This design was run with modified .lib files in place of the original ASAP7 PDK's. Gate delays, capacitances and power were changed (see the excerpt below), so these are not the results of the original ASAP7. The PDK's .lef, .gds and wire RC files are unchanged.

[config.mk]
export PLATFORM = asap7
export DESIGN_NAME = sprite_draw_scheduler
export DESIGN_NICKNAME = d
export VERILOG_FILES = /design/src/rtl/sprite_pkg.sv /design/src/rtl/sprite_draw_scheduler_rr_arbiter.sv /design/src/rtl/sprite_draw_scheduler.sv
export SDC_FILE = /design/constraint.sdc
export NUM_CORES = 1
export LEC_CHECK = 0
export ABC_AREA = 1
export BC_NLDM_LIB_FILES = /design/modified/asap7sc7p5t_AO_RVT_FF_nldm_211120.lib /design/modified/asap7sc7p5t_INVBUF_RVT_FF_nldm_220122.lib /design/modified/asap7sc7p5t_OA_RVT_FF_nldm_211120.lib /design/modified/asap7sc7p5t_SIMPLE_RVT_FF_nldm_211120.lib /design/modified/asap7sc7p5t_SEQ_RVT_FF_nldm_220123.lib
export BUFFER_PORTS_ARGS = -buffer_cell BUFx2_ASAP7_75t_R
export CAP_MARGIN = 20
export CORE_UTILIZATION = 54
export CORNER = BC
export CTS_CLUSTER_DIAMETER = 10
export DETAILED_ROUTE_END_ITERATION = 10
export GPL_ROUTABILITY_DRIVEN = 0
export PLACE_DENSITY = 0.79
export SYNTH_ARGS = -nofsm -noshare
export SYNTH_HDL_FRONTEND = slang
export SYNTH_HIERARCHICAL = 1
export SYNTH_MINIMUM_KEEP_SIZE = 0
export SYNTH_SLANG_ARGS = --single-unit
[constraint.sdc]
# times in ps, capacitances in fF
create_clock -name clk -period 462 [get_ports clk]
set_clock_uncertainty 10 [all_clocks]
set_input_delay 23.1 -clock clk [delete_from_list [all_inputs] [get_ports clk]]
set_output_delay 23.1 -clock clk [all_outputs]
set_load 5 [all_outputs]
[src/rtl/sprite_pkg.sv]
// Shared definitions for the sprite draw scheduler and the sprite drawer.
package sprite_pkg;

  typedef enum logic [1:0] {
    S_IDLE   = 2'd0,
    S_LAUNCH = 2'd1,
    S_DRAW   = 2'd2,
    S_ACK    = 2'd3
  } sched_state_e;

  localparam int COORD_W     = 10;
  localparam int SPRITE_SIZE = 31;

  // Ring index base+off, wrapped by explicit compare (off < n, base < n).
  function automatic int rr_wrap(input int base, input int off, input int n);
    int s;
    s = base + off;
    return (s >= n) ? s - n : s;
  endfunction

endpackage

[src/rtl/sprite_draw_scheduler_rr_arbiter.sv]
// Combinational round-robin pick: first eligible index at or after ptr, wrapping.
module rr_arbiter
  import sprite_pkg::*;
#(
  parameter int N  = 4,
  parameter int IW = (N > 1) ? $clog2(N) : 1
) (
  input  logic [N-1:0]  eligible,
  input  logic [IW-1:0] ptr,
  output logic          any,
  output logic [IW-1:0] idx
);

  // Scan the ring from the far end so the index closest to ptr wins last.
  always_comb begin
    any = 1'b0;
    idx = '0;
    for (int k = N - 1; k >= 0; k--) begin
      if (eligible[rr_wrap(int'(ptr), k, N)]) begin
        any = 1'b1;
        idx = IW'(rr_wrap(int'(ptr), k, N));
      end
    end
  end

endmodule

[src/rtl/sprite_draw_scheduler.sv]
// Shares one sprite drawer among NUM_REQ objects: round-robin, once per frame.
module sprite_draw_scheduler
  import sprite_pkg::*;
#(
  parameter int NUM_REQ = 4,
  parameter int SEL_W   = 2,
  parameter int TIMEOUT = 2047
) (
  input  logic                       clk,
  input  logic                       reset_n,
  input  logic                       frame_start,
  input  logic [NUM_REQ-1:0]         req,
  input  logic [NUM_REQ*COORD_W-1:0] req_x,
  input  logic [NUM_REQ*COORD_W-1:0] req_y,
  input  logic [NUM_REQ*SEL_W-1:0]   req_sel,
  output logic [NUM_REQ-1:0]         ack,
  output logic                       drw_go,
  output logic [COORD_W-1:0]         drw_x,
  output logic [COORD_W-1:0]         drw_y,
  output logic [SEL_W-1:0]           drw_sel,
  input  logic                       drw_done,
  output logic                       busy,
  output logic                       frame_done,
  output logic                       draw_timeout
);

  localparam int IW = $clog2(NUM_REQ);
  localparam int CW = $clog2(TIMEOUT + 1);

  sched_state_e         state_q;
  logic [IW-1:0]        idx_q, ptr_q, win_idx;
  logic                 win_any;
  logic [NUM_REQ-1:0]   served_q, eligible, ack_q;
  logic                 pending_q, go_q, tmo_q;
  logic [CW-1:0]        cnt_q;
  logic [COORD_W-1:0]   x_q, y_q;
  logic [SEL_W-1:0]     sel_q;

  assign eligible = req & ~served_q;

  rr_arbiter #(.N(NUM_REQ), .IW(IW)) u_arb (
    .eligible (eligible),
    .ptr      (ptr_q),
    .any      (win_any),
    .idx      (win_idx)
  );

  // Scheduler FSM with capture registers, served mask, pointer and watchdog.
  always_ff @(posedge clk) begin
    if (!reset_n) begin
      state_q   <= S_IDLE;
      idx_q     <= '0;
      ptr_q     <= '0;
      served_q  <= '0;
      ack_q     <= '0;
      pending_q <= 1'b0;
      go_q      <= 1'b0;
      tmo_q     <= 1'b0;
      cnt_q     <= '0;
      x_q       <= '0;
      y_q       <= '0;
      sel_q     <= '0;
    end else begin
      ack_q <= '0;
      // A frame boundary mid-draw is remembered and applied when the draw retires.
      if (frame_start && state_q != S_IDLE) pending_q <= 1'b1;
      case (state_q)
        S_IDLE: begin
          if (frame_start) served_q <= '0;
          if (win_any) begin
            idx_q   <= win_idx;
            x_q     <= req_x[int'(win_idx)*COORD_W +: COORD_W];
            y_q     <= req_y[int'(win_idx)*COORD_W +: COORD_W];
            sel_q   <= req_sel[int'(win_idx)*SEL_W +: SEL_W];
            go_q    <= 1'b1;
            state_q <= S_LAUNCH;
          end
        end
        // Drawer still shows idle here, so done is not looked at.
        S_LAUNCH: state_q <= S_DRAW;
        S_DRAW: begin
          if (drw_done) begin
            go_q         <= 1'b0;
            ack_q        <= '0;
            ack_q[idx_q] <= 1'b1;
            state_q      <= S_ACK;
          end else if (cnt_q == CW'(TIMEOUT)) begin
            tmo_q        <= 1'b1;
            go_q         <= 1'b0;
            ack_q        <= '0;
            ack_q[idx_q] <= 1'b1;
            state_q      <= S_ACK;
          end else begin
            cnt_q <= cnt_q + 1'b1;
          end
        end
        S_ACK: begin
          cnt_q   <= '0;
          ptr_q   <= (idx_q == IW'(NUM_REQ - 1)) ? '0 : idx_q + 1'b1;
          state_q <= S_IDLE;
          if (pending_q || frame_start) begin
            served_q  <= '0;
            pending_q <= 1'b0;
          end else begin
            served_q[idx_q] <= 1'b1;
          end
        end
        default: state_q <= S_IDLE;
      endcase
    end
  end

  assign ack          = ack_q;
  assign drw_go       = go_q;
  assign drw_x        = x_q;
  assign drw_y        = y_q;
  assign drw_sel      = sel_q;
  assign busy         = (state_q != S_IDLE);
  assign frame_done   = (eligible == '0) && (state_q == S_IDLE) && !pending_q;
  assign draw_timeout = tmo_q;

endmodule

[asap7_excerpts/config.mk]
# Excerpt of asap7/config.mk
# The design's config.mk overrides what is set with ?=.
export DONT_USE_CELLS          = *x1p*_ASAP7* *xp*_ASAP7*
export DONT_USE_CELLS          += SDF* ICG*
export IO_PLACER_H             ?= M4
export IO_PLACER_V             ?= M5
export PLACE_DENSITY ?= 0.60
export MIN_ROUTING_LAYER       ?= M2
export MIN_CLK_ROUTING_LAYER   ?= M4
export MAX_ROUTING_LAYER       ?= M7
[asap7_excerpts/tech.lef]
# Excerpt of asap7/lef/asap7_tech_1x_201209.lef
LAYER M2
  TYPE ROUTING ;
  DIRECTION HORIZONTAL ;
  WIDTH 0.018 ;
  PITCH 0.045 0.036 ;
END M2
LAYER M3
  TYPE ROUTING ;
  DIRECTION VERTICAL ;
  PITCH 0.036 ;
  WIDTH 0.018 ;
END M3
LAYER M4
  TYPE ROUTING ;
  DIRECTION HORIZONTAL ;
  PITCH 0.048 ;
  WIDTH 0.024 ;
END M4
LAYER M5
  TYPE ROUTING ;
  DIRECTION VERTICAL ;
  PITCH 0.048 ;
  WIDTH 0.024 ;
END M5
LAYER M6
  TYPE ROUTING ;
  DIRECTION HORIZONTAL ;
  PITCH 0.064 ;
  WIDTH 0.032 ;
END M6
LAYER M7
  TYPE ROUTING ;
  DIRECTION VERTICAL ;
  PITCH 0.064 ;
  WIDTH 0.032 ;
  TYPE ROUTING ;
  DIRECTION VERTICAL ;
END M7
# Excerpt of asap7/lef/asap7sc7p5t_28_R_1x_220121a.lef
SITE asap7sc7p5t
  CLASS CORE ;
  SIZE 0.054 BY 0.270 ;
END asap7sc7p5t
[asap7_excerpts/setRC.tcl]
# Excerpt of asap7/setRC.tcl
# kohm/um and fF/um, for estimates until the routed wires are extracted.
set_layer_rc -layer M2 -resistance 4.62311E-02 -capacitance 1.84542E-01
set_layer_rc -layer M3 -resistance 3.63251E-02 -capacitance 1.53955E-01
set_layer_rc -layer M4 -resistance 2.03083E-02 -capacitance 1.89434E-01
set_layer_rc -layer M5 -resistance 1.93005E-02 -capacitance 1.71593E-01
set_layer_rc -layer M6 -resistance 1.18619E-02 -capacitance 1.76146E-01
set_layer_rc -layer M7 -resistance 1.25311E-02 -capacitance 1.47030E-01
set_wire_rc -signal -resistance 3.23151E-02 -capacitance 1.73323E-01
set_wire_rc -clock -resistance 5.13971E-02 -capacitance 1.44549E-01
[asap7_excerpts/modified/cells.lib]
/* Modified .lib (not the original ASAP7 values) */
/* An excerpt, not the whole library; the values are the modified ones that the flow read. It holds,
   for a selection of cell families, the type with the most total area after synthesis of the first
   run. It also covers part of the worst setup path after synthesis of the first run. Some of that
   path's arcs have their delay table, with only the index points near the path's slews and loads.
   The other tables are samples, cut to their first index points. Units and nominal conditions, the
   same in each file, are given once. Everything else is left out. */
/* /design/modified/asap7sc7p5t_AO_RVT_FF_nldm_211120.lib (modified) */
library (asap7sc7p5t_AO_RVT_FF_nldm_211120) {
  delay_model : table_lookup;
  capacitive_load_unit (1,ff);
  leakage_power_unit : "1pW";
  time_unit : "1ps";
  voltage_unit : "1V";
  nom_voltage : 0.77;
  lu_table_template (delay_template_7x7_x1) {
    variable_1 : input_net_transition;
    variable_2 : total_output_net_capacitance;
  }
  power_lut_template (power_template_7x7_x1) {
    variable_1 : input_transition_time;
    variable_2 : total_output_net_capacitance;
  }
  cell (AOI21x1_ASAP7_75t_R) {
    area : 0.11664;
    leakage_power () {
      value : 155.122;
    }
    pin (Y) {
      direction : output;
      function : "(!A1 * !B) + (!A2 * !B)";
      timing () {
        related_pin : "A2";
        timing_sense : negative_unate;
        timing_type : combinational;
        cell_rise (delay_template_7x7_x1) {
          index_1 ("5, 10, 20");
          index_2 ("0.36, 0.72");
          values ( \
            "9.20047, 10.5306", \
            "10.7941, 12.1979", \
            "13.059, 14.7125" \
          );
        }
      }
      internal_power () {
        related_pin : "B";
        when : "(!A1 * !A2)";
        rise_power (power_template_7x7_x1) {
          index_1 ("5, 10, 20");
          index_2 ("0.36, 0.72");
          values ( \
            "0.321552, 0.326286", \
            "0.316141, 0.318767", \
            "0.320343, 0.321283" \
          );
        }
      }
    }
    pin (A1) {
      direction : input;
      capacitance : 0.94224;
      rise_capacitance : 0.929693;
      fall_capacitance : 0.94224;
    }
    pin (A2) {
      direction : input;
      capacitance : 0.828225;
      rise_capacitance : 0.827518;
      fall_capacitance : 0.828225;
    }
    pin (B) {
      direction : input;
      capacitance : 0.943631;
      rise_capacitance : 0.943631;
      fall_capacitance : 0.941739;
    }
  }
}
/* /design/modified/asap7sc7p5t_INVBUF_RVT_FF_nldm_220122.lib (modified) */
library (asap7sc7p5t_INVBUF_RVT_FF_nldm_211120) {
  lu_table_template (delay_template_7x7_x1) {
    variable_1 : input_net_transition;
    variable_2 : total_output_net_capacitance;
  }
  cell (BUFx12f_ASAP7_75t_R) {
    area : 0.26244;
    pin (Y) {
      direction : output;
      function : "A";
      timing () {
        related_pin : "A";
        timing_sense : positive_unate;
        timing_type : combinational;
        cell_rise (delay_template_7x7_x1) {
          index_1 ("20, 40");
          index_2 ("11.52, 23.04, 46.08");
          values ( \
            "28.7777, 34.0355, 43.6004", \
            "34.3868, 39.7334, 49.368" \
          );
        }
      }
    }
    pin (A) {
      direction : input;
      capacitance : 2.34158;
      rise_capacitance : 2.34158;
      fall_capacitance : 2.33722;
    }
  }
  cell (BUFx3_ASAP7_75t_R) {
    area : 0.08748;
    leakage_power () {
      value : 155.253;
    }
    pin (Y) {
      direction : output;
      function : "A";
    }
    pin (A) {
      direction : input;
      capacitance : 0.624162;
      rise_capacitance : 0.624029;
      fall_capacitance : 0.624162;
    }
  }
  cell (INVx1_ASAP7_75t_R) {
    area : 0.04374;
    leakage_power () {
      value : 35.5517;
    }
    pin (Y) {
      direction : output;
      function : "!A";
    }
    pin (A) {
      direction : input;
      capacitance : 0.55381;
      rise_capacitance : 0.553779;
      fall_capacitance : 0.55381;
    }
  }
  cell (INVx2_ASAP7_75t_R) {
    area : 0.05832;
    pin (Y) {
      direction : output;
      function : "!A";
      timing () {
        related_pin : "A";
        timing_sense : negative_unate;
        timing_type : combinational;
        cell_rise (delay_template_7x7_x1) {
          index_1 ("10, 20");
          index_2 ("1.44, 2.88");
          values ( \
            "7.09352, 9.63808", \
            "9.33261, 12.7271" \
          );
        }
      }
    }
    pin (A) {
      direction : input;
      capacitance : 1.06956;
      rise_capacitance : 1.06879;
      fall_capacitance : 1.06956;
    }
  }
}
/* /design/modified/asap7sc7p5t_OA_RVT_FF_nldm_211120.lib (modified) */
library (asap7sc7p5t_OA_RVT_FF_nldm_211120) {
  lu_table_template (delay_template_7x7_x1) {
    variable_1 : input_net_transition;
    variable_2 : total_output_net_capacitance;
  }
  power_lut_template (power_template_7x7_x1) {
    variable_1 : input_transition_time;
    variable_2 : total_output_net_capacitance;
  }
  cell (OA21x2_ASAP7_75t_R) {
    area : 0.10206;
    leakage_power () {
      value : 116.025;
    }
    pin (Y) {
      direction : output;
      function : "(A1 * B) + (A2 * B)";
      timing () {
        related_pin : "A1";
        timing_sense : positive_unate;
        timing_type : combinational;
        cell_rise (delay_template_7x7_x1) {
          index_1 ("10, 20, 40");
          index_2 ("1.44, 2.88, 5.76");
          values ( \
            "33.3014, 38.2302, 46.6643", \
            "38.7575, 43.6356, 52.0525", \
            "46.7542, 51.7545, 60.2718" \
          );
        }
      }
      internal_power () {
        related_pin : "B";
        when : "(!A1 * A2)";
        rise_power (power_template_7x7_x1) {
          index_1 ("5, 10, 20");
          index_2 ("1.44, 2.88, 5.76");
          values ( \
            "0.283008, 0.296105, 0.3107", \
            "0.275318, 0.287546, 0.302916", \
            "0.269119, 0.277869, 0.283259" \
          );
        }
      }
    }
    pin (A1) {
      direction : input;
      capacitance : 0.500869;
      rise_capacitance : 0.494197;
      fall_capacitance : 0.500869;
    }
    pin (A2) {
      direction : input;
      capacitance : 0.525277;
      rise_capacitance : 0.525277;
      fall_capacitance : 0.525221;
    }
    pin (B) {
      direction : input;
      capacitance : 0.51542;
      rise_capacitance : 0.51542;
      fall_capacitance : 0.509694;
    }
  }
}
/* /design/modified/asap7sc7p5t_SIMPLE_RVT_FF_nldm_211120.lib (modified) */
library (asap7sc7p5t_SIMPLE_RVT_FF_nldm_250407) {
  lu_table_template (delay_template_7x7) {
    variable_1 : input_net_transition;
    variable_2 : total_output_net_capacitance;
  }
  cell (AND3x1_ASAP7_75t_R) {
    area : 0.08748;
    cell_leakage_power : 101.882;
    leakage_power () {
      value : 101.882;
    }
    pin (Y) {
      direction : output;
      function : "(A * B * C)";
      timing () {
        related_pin : "A";
        timing_sense : positive_unate;
        timing_type : combinational;
        cell_rise (delay_template_7x7) {
          index_1 ("5, 10, 20");
          index_2 ("0.72, 1.44");
          values ( \
            "21.6464, 25.1645", \
            "23.3721, 26.8707", \
            "26.7929, 30.3098" \
          );
        }
      }
    }
    pin (A) {
      direction : input;
      capacitance : 0.653322;
      rise_capacitance : 0.652422;
      fall_capacitance : 0.653322;
    }
    pin (B) {
      direction : input;
      capacitance : 0.612447;
      rise_capacitance : 0.612447;
      fall_capacitance : 0.601276;
    }
    pin (C) {
      direction : input;
      capacitance : 0.645417;
      rise_capacitance : 0.645417;
      fall_capacitance : 0.633478;
    }
  }
  cell (NAND2x1_ASAP7_75t_R) {
    area : 0.08748;
    cell_leakage_power : 89.0878;
    leakage_power () {
      value : 89.0878;
    }
    pin (Y) {
      direction : output;
      function : "(!A) + (!B)";
      timing () {
        related_pin : "A";
        timing_sense : negative_unate;
        timing_type : combinational;
        cell_rise (delay_template_7x7) {
          index_1 ("5, 10, 20");
          index_2 ("0.72, 1.44");
          values ( \
            "15.3548, 19.3193", \
            "18.6001, 22.5882", \
            "24.3427, 29.088" \
          );
        }
      }
    }
    pin (A) {
      direction : input;
      capacitance : 0.917133;
      rise_capacitance : 0.917133;
      fall_capacitance : 0.888513;
    }
    pin (B) {
      direction : input;
      capacitance : 0.918467;
      rise_capacitance : 0.917099;
      fall_capacitance : 0.918467;
    }
  }
  cell (NOR2x1_ASAP7_75t_R) {
    area : 0.08748;
    cell_leakage_power : 48.1665;
    leakage_power () {
      value : 48.1665;
    }
    pin (Y) {
      direction : output;
      function : "(!A * !B)";
      timing () {
        related_pin : "A";
        timing_sense : negative_unate;
        timing_type : combinational;
        cell_rise (delay_template_7x7) {
          index_1 ("10, 20, 40");
          index_2 ("0.72, 1.44, 2.88");
          values ( \
            "10.0408, 12.4863, 17.1446", \
            "12.0106, 14.9263, 20.1024", \
            "14.6577, 18.2452, 24.4379" \
          );
        }
      }
    }
    pin (A) {
      direction : input;
      capacitance : 0.81708;
      rise_capacitance : 0.789563;
      fall_capacitance : 0.81708;
    }
    pin (B) {
      direction : input;
      capacitance : 0.828143;
      rise_capacitance : 0.828143;
      fall_capacitance : 0.826673;
    }
  }
  cell (NOR2x2_ASAP7_75t_R) {
    area : 0.1458;
    pin (Y) {
      direction : output;
      function : "(!A * !B)";
      timing () {
        related_pin : "A";
        timing_sense : negative_unate;
        timing_type : combinational;
        cell_fall (delay_template_7x7) {
          index_1 ("10, 20");
          index_2 ("1.44, 2.88, 5.76");
          values ( \
            "10.4739, 12.728, 17.0464", \
            "13.2873, 16.1448, 20.941" \
          );
        }
      }
    }
    pin (A) {
      direction : input;
      capacitance : 1.58123;
      rise_capacitance : 1.52909;
      fall_capacitance : 1.58123;
    }
    pin (B) {
      direction : input;
      capacitance : 1.66993;
      rise_capacitance : 1.66993;
      fall_capacitance : 1.66677;
    }
  }
  cell (OR4x1_ASAP7_75t_R) {
    area : 0.10206;
    cell_leakage_power : 66.2414;
    leakage_power () {
      value : 66.2414;
    }
    pin (Y) {
      direction : output;
      function : "(A) + (B) + (C) + (D)";
      timing () {
        related_pin : "A";
        timing_sense : positive_unate;
        timing_type : combinational;
        cell_rise (delay_template_7x7) {
          index_1 ("5, 10, 20");
          index_2 ("0.72, 1.44");
          values ( \
            "15.1037, 18.2221", \
            "17.2617, 20.3839", \
            "20.2365, 23.421" \
          );
        }
      }
    }
    pin (A) {
      direction : input;
      capacitance : 0.479559;
      rise_capacitance : 0.479559;
      fall_capacitance : 0.478427;
    }
    pin (B) {
      direction : input;
      capacitance : 0.447961;
      rise_capacitance : 0.439565;
      fall_capacitance : 0.447961;
    }
    pin (C) {
      direction : input;
      capacitance : 0.447004;
      rise_capacitance : 0.437756;
      fall_capacitance : 0.447004;
    }
    pin (D) {
      direction : input;
      capacitance : 0.460223;
      rise_capacitance : 0.450169;
      fall_capacitance : 0.460223;
    }
  }
  cell (XNOR2x1_ASAP7_75t_R) {
    area : 0.17496;
    cell_leakage_power : 185.807;
    leakage_power () {
      value : 185.807;
    }
    pin (Y) {
      direction : output;
      function : "(A * B) + (!A * !B)";
      timing () {
        related_pin : "A";
        timing_sense : non_unate;
        timing_type : combinational;
        cell_rise (delay_template_7x7) {
          index_1 ("5, 10");
          index_2 ("0.72, 1.44");
          values ( \
            "9.93396, 12.5883", \
            "12.0353, 14.6396" \
          );
        }
      }
    }
    pin (A) {
      direction : input;
      capacitance : 1.47947;
      rise_capacitance : 1.44019;
      fall_capacitance : 1.47947;
    }
    pin (B) {
      direction : input;
      capacitance : 1.49533;
      rise_capacitance : 1.48276;
      fall_capacitance : 1.49533;
    }
  }
}
/* /design/modified/asap7sc7p5t_SEQ_RVT_FF_nldm_220123.lib (modified) */
library (asap7sc7p5t_SEQ_RVT_FF_nldm_220123) {
  lu_table_template (delay_template_7x7) {
    variable_1 : input_net_transition;
    variable_2 : total_output_net_capacitance;
  }
  power_lut_template (passive_power_template_7x1) {
    variable_1 : input_transition_time;
  }
  cell (DFFHQNx1_ASAP7_75t_R) {
    area : 0.2916;
    leakage_power () {
      value : 210.977;
    }
    pin (QN) {
      direction : output;
      function : "IQN";
      timing () {
        related_pin : "CLK";
        timing_sense : non_unate;
        timing_type : rising_edge;
        cell_fall (delay_template_7x7) {
          index_1 ("5, 10");
          index_2 ("0.72, 1.44");
          values ( \
            "46.7204, 51.8941", \
            "48.9317, 54.1098" \
          );
        }
      }
    }
    pin (CLK) {
      direction : input;
      capacitance : 0.365407;
      rise_capacitance : 0.362214;
      fall_capacitance : 0.365407;
      internal_power () {
        when : "(!D * !QN)";
        fall_power (passive_power_template_7x1) {
          index_1 ("5, 10");
          values ( \
            "0.817531, 0.810932" \
          );
        }
      }
    }
    pin (D) {
      direction : input;
      capacitance : 0.434945;
      rise_capacitance : 0.434945;
      fall_capacitance : 0.433479;
    }
    ff (IQN,IQNN) {
      clocked_on : "CLK";
      next_state : "!D";
    }
  }
}
Results with the modified .lib:
The excerpt's cells in the synthesized netlist of the first run
{"cell": "DFFHQNx1", "n": 50, "area_um2": 14.580}
{"cell": "OA21x2", "n": 121, "area_um2": 12.349}
{"cell": "AOI21x1", "n": 50, "area_um2": 5.832}
{"cell": "NOR2x1", "n": 65, "area_um2": 5.686}
{"cell": "INVx1", "n": 111, "area_um2": 4.855}
{"cell": "NOR2x2", "n": 26, "area_um2": 3.791}
{"cell": "BUFx3", "n": 10, "area_um2": 0.875}
{"cell": "AND3x1", "n": 9, "area_um2": 0.787}
{"cell": "BUFx12f", "n": 1, "area_um2": 0.262}
{"cell": "OR4x1", "n": 2, "area_um2": 0.204}
{"cell": "INVx2", "n": 3, "area_um2": 0.175}
{"cell": "NAND2x1", "n": 2, "area_um2": 0.175}
{"cell": "XNOR2x1", "n": 1, "area_um2": 0.175}
{"cell": "other types (15)", "n": 38, "area_um2": 4.724}
{"cell": "total", "n": 489, "area_um2": 54.471}

Slew, load and delay along the worst setup path after synthesis of the first run
No wires, ideal clock.
{"block": "synth_launch", "path_type": "register to register", "launch_clock_arrival_ps": 0.0}
{"cell": "DFFHQNx1", "pins": "CLK->QN", "edges": "rise->fall", "input_transition_ps": 0.0, "fanout": 1, "output_load_fF": 0.55, "arc_delay_ps": 43.3, "out_arrival_ps": 43.3}
{"cell": "INVx1", "pins": "A->Y", "edges": "fall->rise", "input_transition_ps": 17.2, "fanout": 2, "output_load_fF": 2.87, "arc_delay_ps": 17.0, "out_arrival_ps": 60.3}
{"cell": "BUFx12f", "pins": "A->Y", "edges": "rise->rise", "input_transition_ps": 23.3, "fanout": 8, "output_load_fF": 11.98, "arc_delay_ps": 29.9, "out_arrival_ps": 90.2}
{"cell": "INVx8", "pins": "A->Y", "edges": "rise->fall", "input_transition_ps": 18.0, "fanout": 5, "output_load_fF": 7.31, "arc_delay_ps": 8.9, "out_arrival_ps": 99.2}
{"cell": "NOR2x2", "pins": "A->Y", "edges": "fall->rise", "input_transition_ps": 10.6, "fanout": 1, "output_load_fF": 1.67, "arc_delay_ps": 10.5, "out_arrival_ps": 109.6}
{"cell": "NOR2x2", "pins": "B->Y", "edges": "rise->fall", "input_transition_ps": 13.3, "fanout": 3, "output_load_fF": 3.16, "arc_delay_ps": 12.8, "out_arrival_ps": 122.4}
{"cell": "NOR2x2", "pins": "B->Y", "edges": "fall->rise", "input_transition_ps": 17.7, "fanout": 2, "output_load_fF": 2.36, "arc_delay_ps": 13.0, "out_arrival_ps": 135.5}
{"cell": "NOR2x2", "pins": "A->Y", "edges": "rise->fall", "input_transition_ps": 16.7, "fanout": 2, "output_load_fF": 2.01, "arc_delay_ps": 13.4, "out_arrival_ps": 148.9}
{"cell": "INVx2", "pins": "A->Y", "edges": "fall->rise", "input_transition_ps": 14.5, "fanout": 1, "output_load_fF": 0.83, "arc_delay_ps": 6.9, "out_arrival_ps": 155.7}
{"cell": "NOR2x1", "pins": "B->Y", "edges": "rise->fall", "input_transition_ps": 7.5, "fanout": 1, "output_load_fF": 0.82, "arc_delay_ps": 8.3, "out_arrival_ps": 164.0}
{"cell": "NOR2x1", "pins": "A->Y", "edges": "fall->rise", "input_transition_ps": 13.3, "fanout": 1, "output_load_fF": 0.79, "arc_delay_ps": 10.9, "out_arrival_ps": 175.0}
{"cell": "NOR2x1", "pins": "A->Y", "edges": "rise->fall", "input_transition_ps": 14.8, "fanout": 1, "output_load_fF": 1.07, "arc_delay_ps": 13.1, "out_arrival_ps": 188.1}
{"cell": "INVx2", "pins": "A->Y", "edges": "fall->rise", "input_transition_ps": 14.3, "fanout": 1, "output_load_fF": 1.20, "arc_delay_ps": 7.6, "out_arrival_ps": 195.7}
{"cell": "BUFx6f", "pins": "A->Y", "edges": "rise->rise", "input_transition_ps": 8.6, "fanout": 10, "output_load_fF": 6.23, "arc_delay_ps": 23.2, "out_arrival_ps": 218.9}
{"cell": "BUFx3", "pins": "A->Y", "edges": "rise->rise", "input_transition_ps": 15.7, "fanout": 10, "output_load_fF": 4.97, "arc_delay_ps": 30.0, "out_arrival_ps": 248.9}
{"cell": "OA21x2", "pins": "A1->Y", "edges": "rise->rise", "input_transition_ps": 21.7, "fanout": 1, "output_load_fF": 0.52, "arc_delay_ps": 36.3, "out_arrival_ps": 285.2}
{"cell": "OA21x2", "pins": "B->Y", "edges": "rise->rise", "input_transition_ps": 12.4, "fanout": 1, "output_load_fF": 0.83, "arc_delay_ps": 31.8, "out_arrival_ps": 317.0}
{"cell": "NOR2x1", "pins": "B->Y", "edges": "rise->fall", "input_transition_ps": 13.9, "fanout": 1, "output_load_fF": 0.83, "arc_delay_ps": 10.0, "out_arrival_ps": 327.1}
{"cell": "AOI21x1", "pins": "A2->Y", "edges": "fall->rise", "input_transition_ps": 12.6, "fanout": 1, "output_load_fF": 0.43, "arc_delay_ps": 11.7, "out_arrival_ps": 338.8}
{"block": "synth_path_end", "arrival_time_ps": 338.8, "required_time_ps": 431.4, "path_slack_ps": 92.7}

Results with the modified .lib:
==> results of run 1 <==
==> path summary, 6_finish.rpt <==
path                            cells past startpoint  slack, ps    endpoint
worst min-delay path                                3          6      drw_go
worst min register to register                      1         50    ptr_q[1]
worst max-delay path                               14         34  drw_sel[1]
worst max register to register                     14         34  drw_sel[1]
==> cell usage in the layout (no fill, tap or decap), types with 2 or more instances in the layout <==
| cell | n |
|---|---|
| OA21x2 | 121 |
| NOR2x1 | 65 |
| AND3x1 | 9 |
| DFFHQNx1 | 50 |
| AOI21x1 | 50 |
| NAND2x1 | 2 |
| NOR3x1 | 5 |
| OR4x1 | 2 |
| INVx2 | 4 |
| INVx3 | 5 |
| BUFx2 | 177 |
| NOR2x2 | 26 |
| INVx1 | 110 |
| AND2x2 | 7 |
==> timing repair <==
action / CTS / global route
hold buffers: 47 / 0
hold endpoints to repair: 28 / 0
setup endpoints to repair: 0 / 11
gates resized for setup: 0 / 1
==> cells by family after synthesis <==
family,after synthesis,synth area share
xor gates and xnor gates,2,0.00616
and+or+nand+nor,118,0.230
AOI/OAI and AO/OA,176,0.348
buffers and inverters,143,0.148
DFF,50,0.268
==> layer usage <==
| metal | track usage | part of all wire | vias up |
|---|---|---|---|
| M5 | 0.0325 | 0.048 | 0 |
| M7 | 0 | 0 | - |
| M2 | 0.201 | 0.37 | 2094 |
| M4 | 0.0527 | 0.13 | 53 |
| M6 | 0 | 0 | 0 |
| M1 | - | - | 1832 |
| M3 | 0.169 | 0.45 | 222 |
==> power by group through the flow <==
stage	registers (mW)	clock network (mW)	logic, mW
2_1_floorplan	0.251	0	0.398
4_1_cts	0.246	0.0759	0.455
3_5_place_dp	0.253	0	0.444
3_3_place_gp	0.253	0	0.440
5_1_grt	0.248	0.0801	0.473
6_report	0.246	0.0738	0.454
==> through the flow <==
stage | setup slack (ps) | cell area, sq um
global route | 18.1 | 67.3
CTS | 17.7 | 67.3
floorplan | 92.7 | 54.5
detailed placement | 30.2 | 63.2
finish | 34.0 | 67.3
global placement | 35.8 | 63.2
==> registers in the layout, indices dropped and copies added (netlist names) <==
signal and flops:
ack 4, cnt_q 11, draw_timeout 1, drw_go 1, drw_sel 2, drw_x 10, drw_y 10, idx_q 2
pending_q 1, ptr_q 2, served_q 4, state_q 2
==> cell type report <==
cell class | count | share of cell area
clock inverter | 2 | 0.00217
sequential | 50 | 0.217
multi-input combinational | 296 | 0.473
timing repair buffer | 174 | 0.190
inverter | 118 | 0.0804
tap | 72 | 0.0312
clock buffer | 6 | 0.00715
==> tightest hold or removal path, cell delays in order <==
cell	delay (ps)
BUFx2	47
AOI22x1	23
INVx1	6
==> qor.txt, run 1 <==
Avg Vias per Cell: 5.85
M2 Routed Length: 403 microns
top cells by count, synth: 121 x OA21x2, 111 x INVx1, 65 x NOR2x1
Post-Route WL: 1.08 mm
register area share after synthesis: 0.268
post-route minimum period: 428 ps
Max-cap violations: 0
Crit Path Max Fanout: 46
first-pass GRT wire length: 1.83 mm
Slew Limit Fails: 0
clock network fraction of design power: 0.095
Tot Pwr: 0.774 mW
power share of the combinational group: 0.586
Placement Rows: 36
via count: 4,201
post-synthesis register bit count: 50
Yosys top cell by area: DFFHQNx1
Longest Clk Path Bufs: 2
Flop pwr share: 0.318
Slew HR: 0.648
endpoint class of the critical path: flop
# clock sinks: 50
Peak VDD IR: 3.02 mV
top_reg_cell synth: DFFHQNx1
vias in the first global route: 4,129
first-pass detailed-route iteration total: 4
CP cell instances: INVx1, XOR2x2, NOR2x2, NOR2x2, INVx2, NOR2x1, NOR2x1, NOR2x1, INVx2, INVx1, BUFx6f, OA21x2, NOR2x1, AOI21x1
post-synthesis cell count: 489
CTS tree: built
fillcell total: 518
Ys Warns: 33
Final ANT Viol Nets: 0
FF+latch area: 14.6 sq um
full die area: 145 sq um
CP arrival: 470 ps
Peak Freq: 2340 MHz
crit path kind: flop to flop
Net Switching: 0.255 mW
Die X: 12.0 microns
Detail Route M3 WL: 479 microns
Die Y: 12.0 microns
H-tree depth: 2
Core Region: 97.1 sq um
dpl hpwl: 843 microns
Root Buffer Master: BUFx2
CP Launch Type: flop
pin count of the biggest net entering global routing: 49
Final Hold Slack: 5.69 ps
1st-iter DRT viols: 36
Worst Path Required: 504 ps
Synth top area share: 0.268
final net count: 741
outcome: finished, final reports clean
sum of buffers and inverters on the critical path: 5
diode count: 0
syn_nets: 585
final cell count without fillers: 718
Final Hold Fails: 0
worst reg2reg startpoint: ptr_q[1]
Syn Std Cell Area: 54.5 sq um
setup violators final: 0
critical path's top delay family: buffers and inverters
fin util: 0.693
ys async rst share: 0
Top-Level Pins: 126
Area contributors post-synth: DFFHQNx1 27%, OA21x2 23%, AOI21x1 11%
Cell Int Power: 0.519 mW
latest clock arrival within the worst-skew pair: 67 ps
M4 wire len: 141 microns
area delta synth->final: 23.6%
Worst Setup SP: ptr_q[1]
CP max stage cell: DFFHQNx1
Largest stage delay, worst path: 64 ps
synth unique cells: 28
gr ovfl total: 0
layout cell share with drive strength beyond 1: 0.540
Initial Utilization: 0.561
min-delay src: reset_n
GRT Overall Usage: 0.0926
Multi-input gate area: 31.8 sq um
Final period util: 0.926
slew of the pin with the lowest slew margin: 113 ps
mean routed wirelength per cell: 1.50 microns
post-CTS setup buffer count: 0
RSZ-0062 raised after global routing: false
Setup TNS Final: 0 ps
placed insts: 663
Power per Cell Area: 11,500 mW/mm^2
switch share: 0.329
Leak Pwr: 48.1 nW
CTS Buf Count: 5
Hold Path Class: input pin to flop
I/O Buffers: 125
most common cell in the netlist: OA21x2
Residual DRC: 0
syn_area_per_cell: 0.111 sq um
Top cell by count, worst path: NOR2x1
CTS clk-pin slew, worst paths: 44 ps
No activity file was read; power rests on OpenSTA's default activity.
==> run 2: changes to the inputs <==
ABC_AREA = default   (was 1)
CORE_UTILIZATION = 52   (was 54)
PLACE_DENSITY = 0.78   (was 0.79)
Results with the modified .lib:
==> run 2 against run 1 <==
Net effect: non-clock buffer count down 40; synthesized cell count is 16% lower; sequential power shrank 4%; clock power fell by 8.5%; highest routed layer unchanged; power fell by 28%; worst hold slack got worse by 4.3 ps; sequential cell count unchanged; setup slack worse by 7.1 ps; utilization is 5.5 points lower; critical endpoint is now drw_y[8]; die area decreased by 8.1%; synthesized area shrank 13%.
==> qor.txt, run 2 <==
Crit Path Max Fanout: 61
Area contributors post-synth: DFFHQNx1 31%, OA211x2 19%, NAND2x1 8.9%
largest reg by FF count: cnt_q
Peak Freq: 2300 MHz
CTS Buf Count: 5
H-tree depth: 2
Tot Pwr: 0.556 mW
Setup TNS Final: 0 ps
final cell count without fillers: 590
Flop pwr share: 0.425
layout cell share with drive strength beyond 1: 0.483
area delta synth->final: 20.9%
Longest Clk Path Bufs: 2
CTS tree: built
Die X: 11.5 microns
register area share after synthesis: 0.308
Core Region: 89.8 sq um
full die area: 133 sq um
post-synthesis register bit count: 50
first-pass GRT wire length: 1.66 mm
ys async rst share: 0
RSZ-0062 raised after global routing: false
Ys Warns: 33
via count: 3,851
GRT Overall Usage: 0.0932
post-CTS setup buffer count: 0
power share of the combinational group: 0.454
Avg Vias per Cell: 6.53
Root Buffer Master: BUFx2
outcome: finished, final reports clean
latest clock arrival within the worst-skew pair: 65 ps
dpl hpwl: 797 microns
crit path kind: flop to flop
pin count of the biggest net entering global routing: 62
# clock sinks: 50
top cells by count, synth: 93 x INVx1, 76 x OA211x2, 50 x DFFHQNx1
top_reg_cell synth: DFFHQNx1
Syn Std Cell Area: 47.4 sq um
Post-Route WL: 1.01 mm
Cell Int Power: 0.389 mW
Worst Path Required: 501 ps
gr ovfl total: 0
Slew HR: 0.628
most common cell in the netlist: INVx1
post-synthesis cell count: 413
synth unique cells: 27
Slew Limit Fails: 0
Synth top area share: 0.308
CTS clk-pin slew, worst paths: 44 ps
Peak VDD IR: 3.34 mV
Final Hold Slack: 1.36 ps
fillcell total: 523
Final ANT Viol Nets: 0
Yosys top cell by area: DFFHQNx1
post_cts resized: 0
diode count: 0
Placement Rows: 35
post-route minimum period: 435 ps
switch share: 0.300
Leak Pwr: 40.5 nW
syn_nets: 509
1st-iter DRT viols: 108
most frequent cells in the layout: 133 x BUFx2, 93 x INVx1, 76 x OA211x2
endpoint class of the critical path: flop
Hold Path Class: input pin to flop
mean routed wirelength per cell: 1.71 microns
Power per Cell Area: 9700 mW/mm^2
Top-Level Pins: 126
CP Launch Type: flop
max reg flops: 11
I/O Buffers: 125
vias in the first global route: 3,825
first-pass detailed-route iteration total: 3
Initial Utilization: 0.528
Max-cap violations: 0
most common cell after layout, fill and taps aside: BUFx2
Die Y: 11.5 microns
placed insts: 580
Final Hold Fails: 0
Residual DRC: 0
setup violators final: 0
clock network fraction of design power: 0.122
CP arrival: 474 ps
Final period util: 0.942
syn_area_per_cell: 0.115 sq um
final net count: 615
slew of the pin with the lowest slew margin: 119 ps
Net Switching: 0.167 mW
run 2: cell types whose count changed in the layout (fill, tap and decap cells not counted), moves of 6 or more:
cell      change
AND2x2        +7
AO21x1        +9
AOI211x1     +22
AOI21x1      -45
BUFx2        -44
INVx1        -17
NAND2x1      +46
NOR2x1       -59
NOR2x2       -26
OA211x2      +75
OA21x2      -113
OAI21x1       +6
OR3x1         +7
run 2: worst paths after layout:
| kind | start | to | slack, ps | cells past startpoint |
|---|---|---|---|---|
| worst max-delay path | served_q[2] | drw_y[8] | 27 | 9 |
| worst max register to register | served_q[2] | drw_y[8] | 27 | 9 |
| worst min-delay path | reset_n | ack[1] | 1 | 3 |
| worst min register to register | cnt_q[7] | cnt_q[7] | 48 | 1 |
run 2: cell families (layout without fill, tap and decap cells):
kind of cell	after synthesis	after routing	synth area share
AO/OA/AOI/OAI	131	131	0.347
buffers and inverters	128	235	0.141
AND/OR/NAND/NOR	103	103	0.201
flip-flops	50	50	0.308
XOR/XNOR	1	1	0.00338
run 2: power by group through the flow:
| stage | clock [mW] | combinational (mW) | sequential, mW |
|---|---|---|---|
| after global routing | 0.0730 | 0.263 | 0.238 |
| after CTS | 0.0686 | 0.253 | 0.236 |
| after floorplan | 0 | 0.200 | 0.239 |
| final | 0.0675 | 0.252 | 0.236 |
| after detailed placement | 0 | 0.252 | 0.242 |
| after global placement | 0 | 0.250 | 0.243 |
run 2: timing repair:
action / 4_1_cts / 5_1_grt
endpoints found under the hold margin: 8 / 0
setup endpoints to repair: 0 / 0
hold buffers: 2 / 0
run 2: cell type report:
type,count,area (sq um),share of cell area
multi-input combinational,235,26.1,0.456
inverter,93,4.07,0.0710
tap,70,2.04,0.0356
sequential,50,14.6,0.254
timing repair buffer,134,9.93,0.173
clock buffer,6,0.437,0.00763
clock inverter,2,0.146,0.00254
run 2: worst max-delay path, cell delays in order, from the launching register on:
cell      delay, ps
DFFHQNx1         63
AND2x2           32
NAND2x1          19
OA21x2           37
OA211x2          43
BUFx6f           45
NAND2x1          17
OA211x2          64
OA211x2          49
AOI211x1         17
run 2: routing by layer:
layer / up-vias / global-route usage / wire (microns)
M7: - / 0 / 0
M6: 0 / 0 / 0
M5: 0 / 0.0422 / 68
M4: 60 / 0.0523 / 143
M3: 266 / 0.179 / 458
M2: 1929 / 0.186 / 339
M1: 1596 / - / -
run 2: stage by stage:
stage          cell area [sq um]  utilization  setup WS, ps
5_1_grt                     57.3        0.638          18.9
4_1_cts                     57.3        0.638          39.3
6_report                    57.3        0.638          26.9
2_1_floorplan               47.4            -          33.9
3_5_place_dp                56.6        0.630          50.6
3_3_place_gp                56.6        0.630          54.1
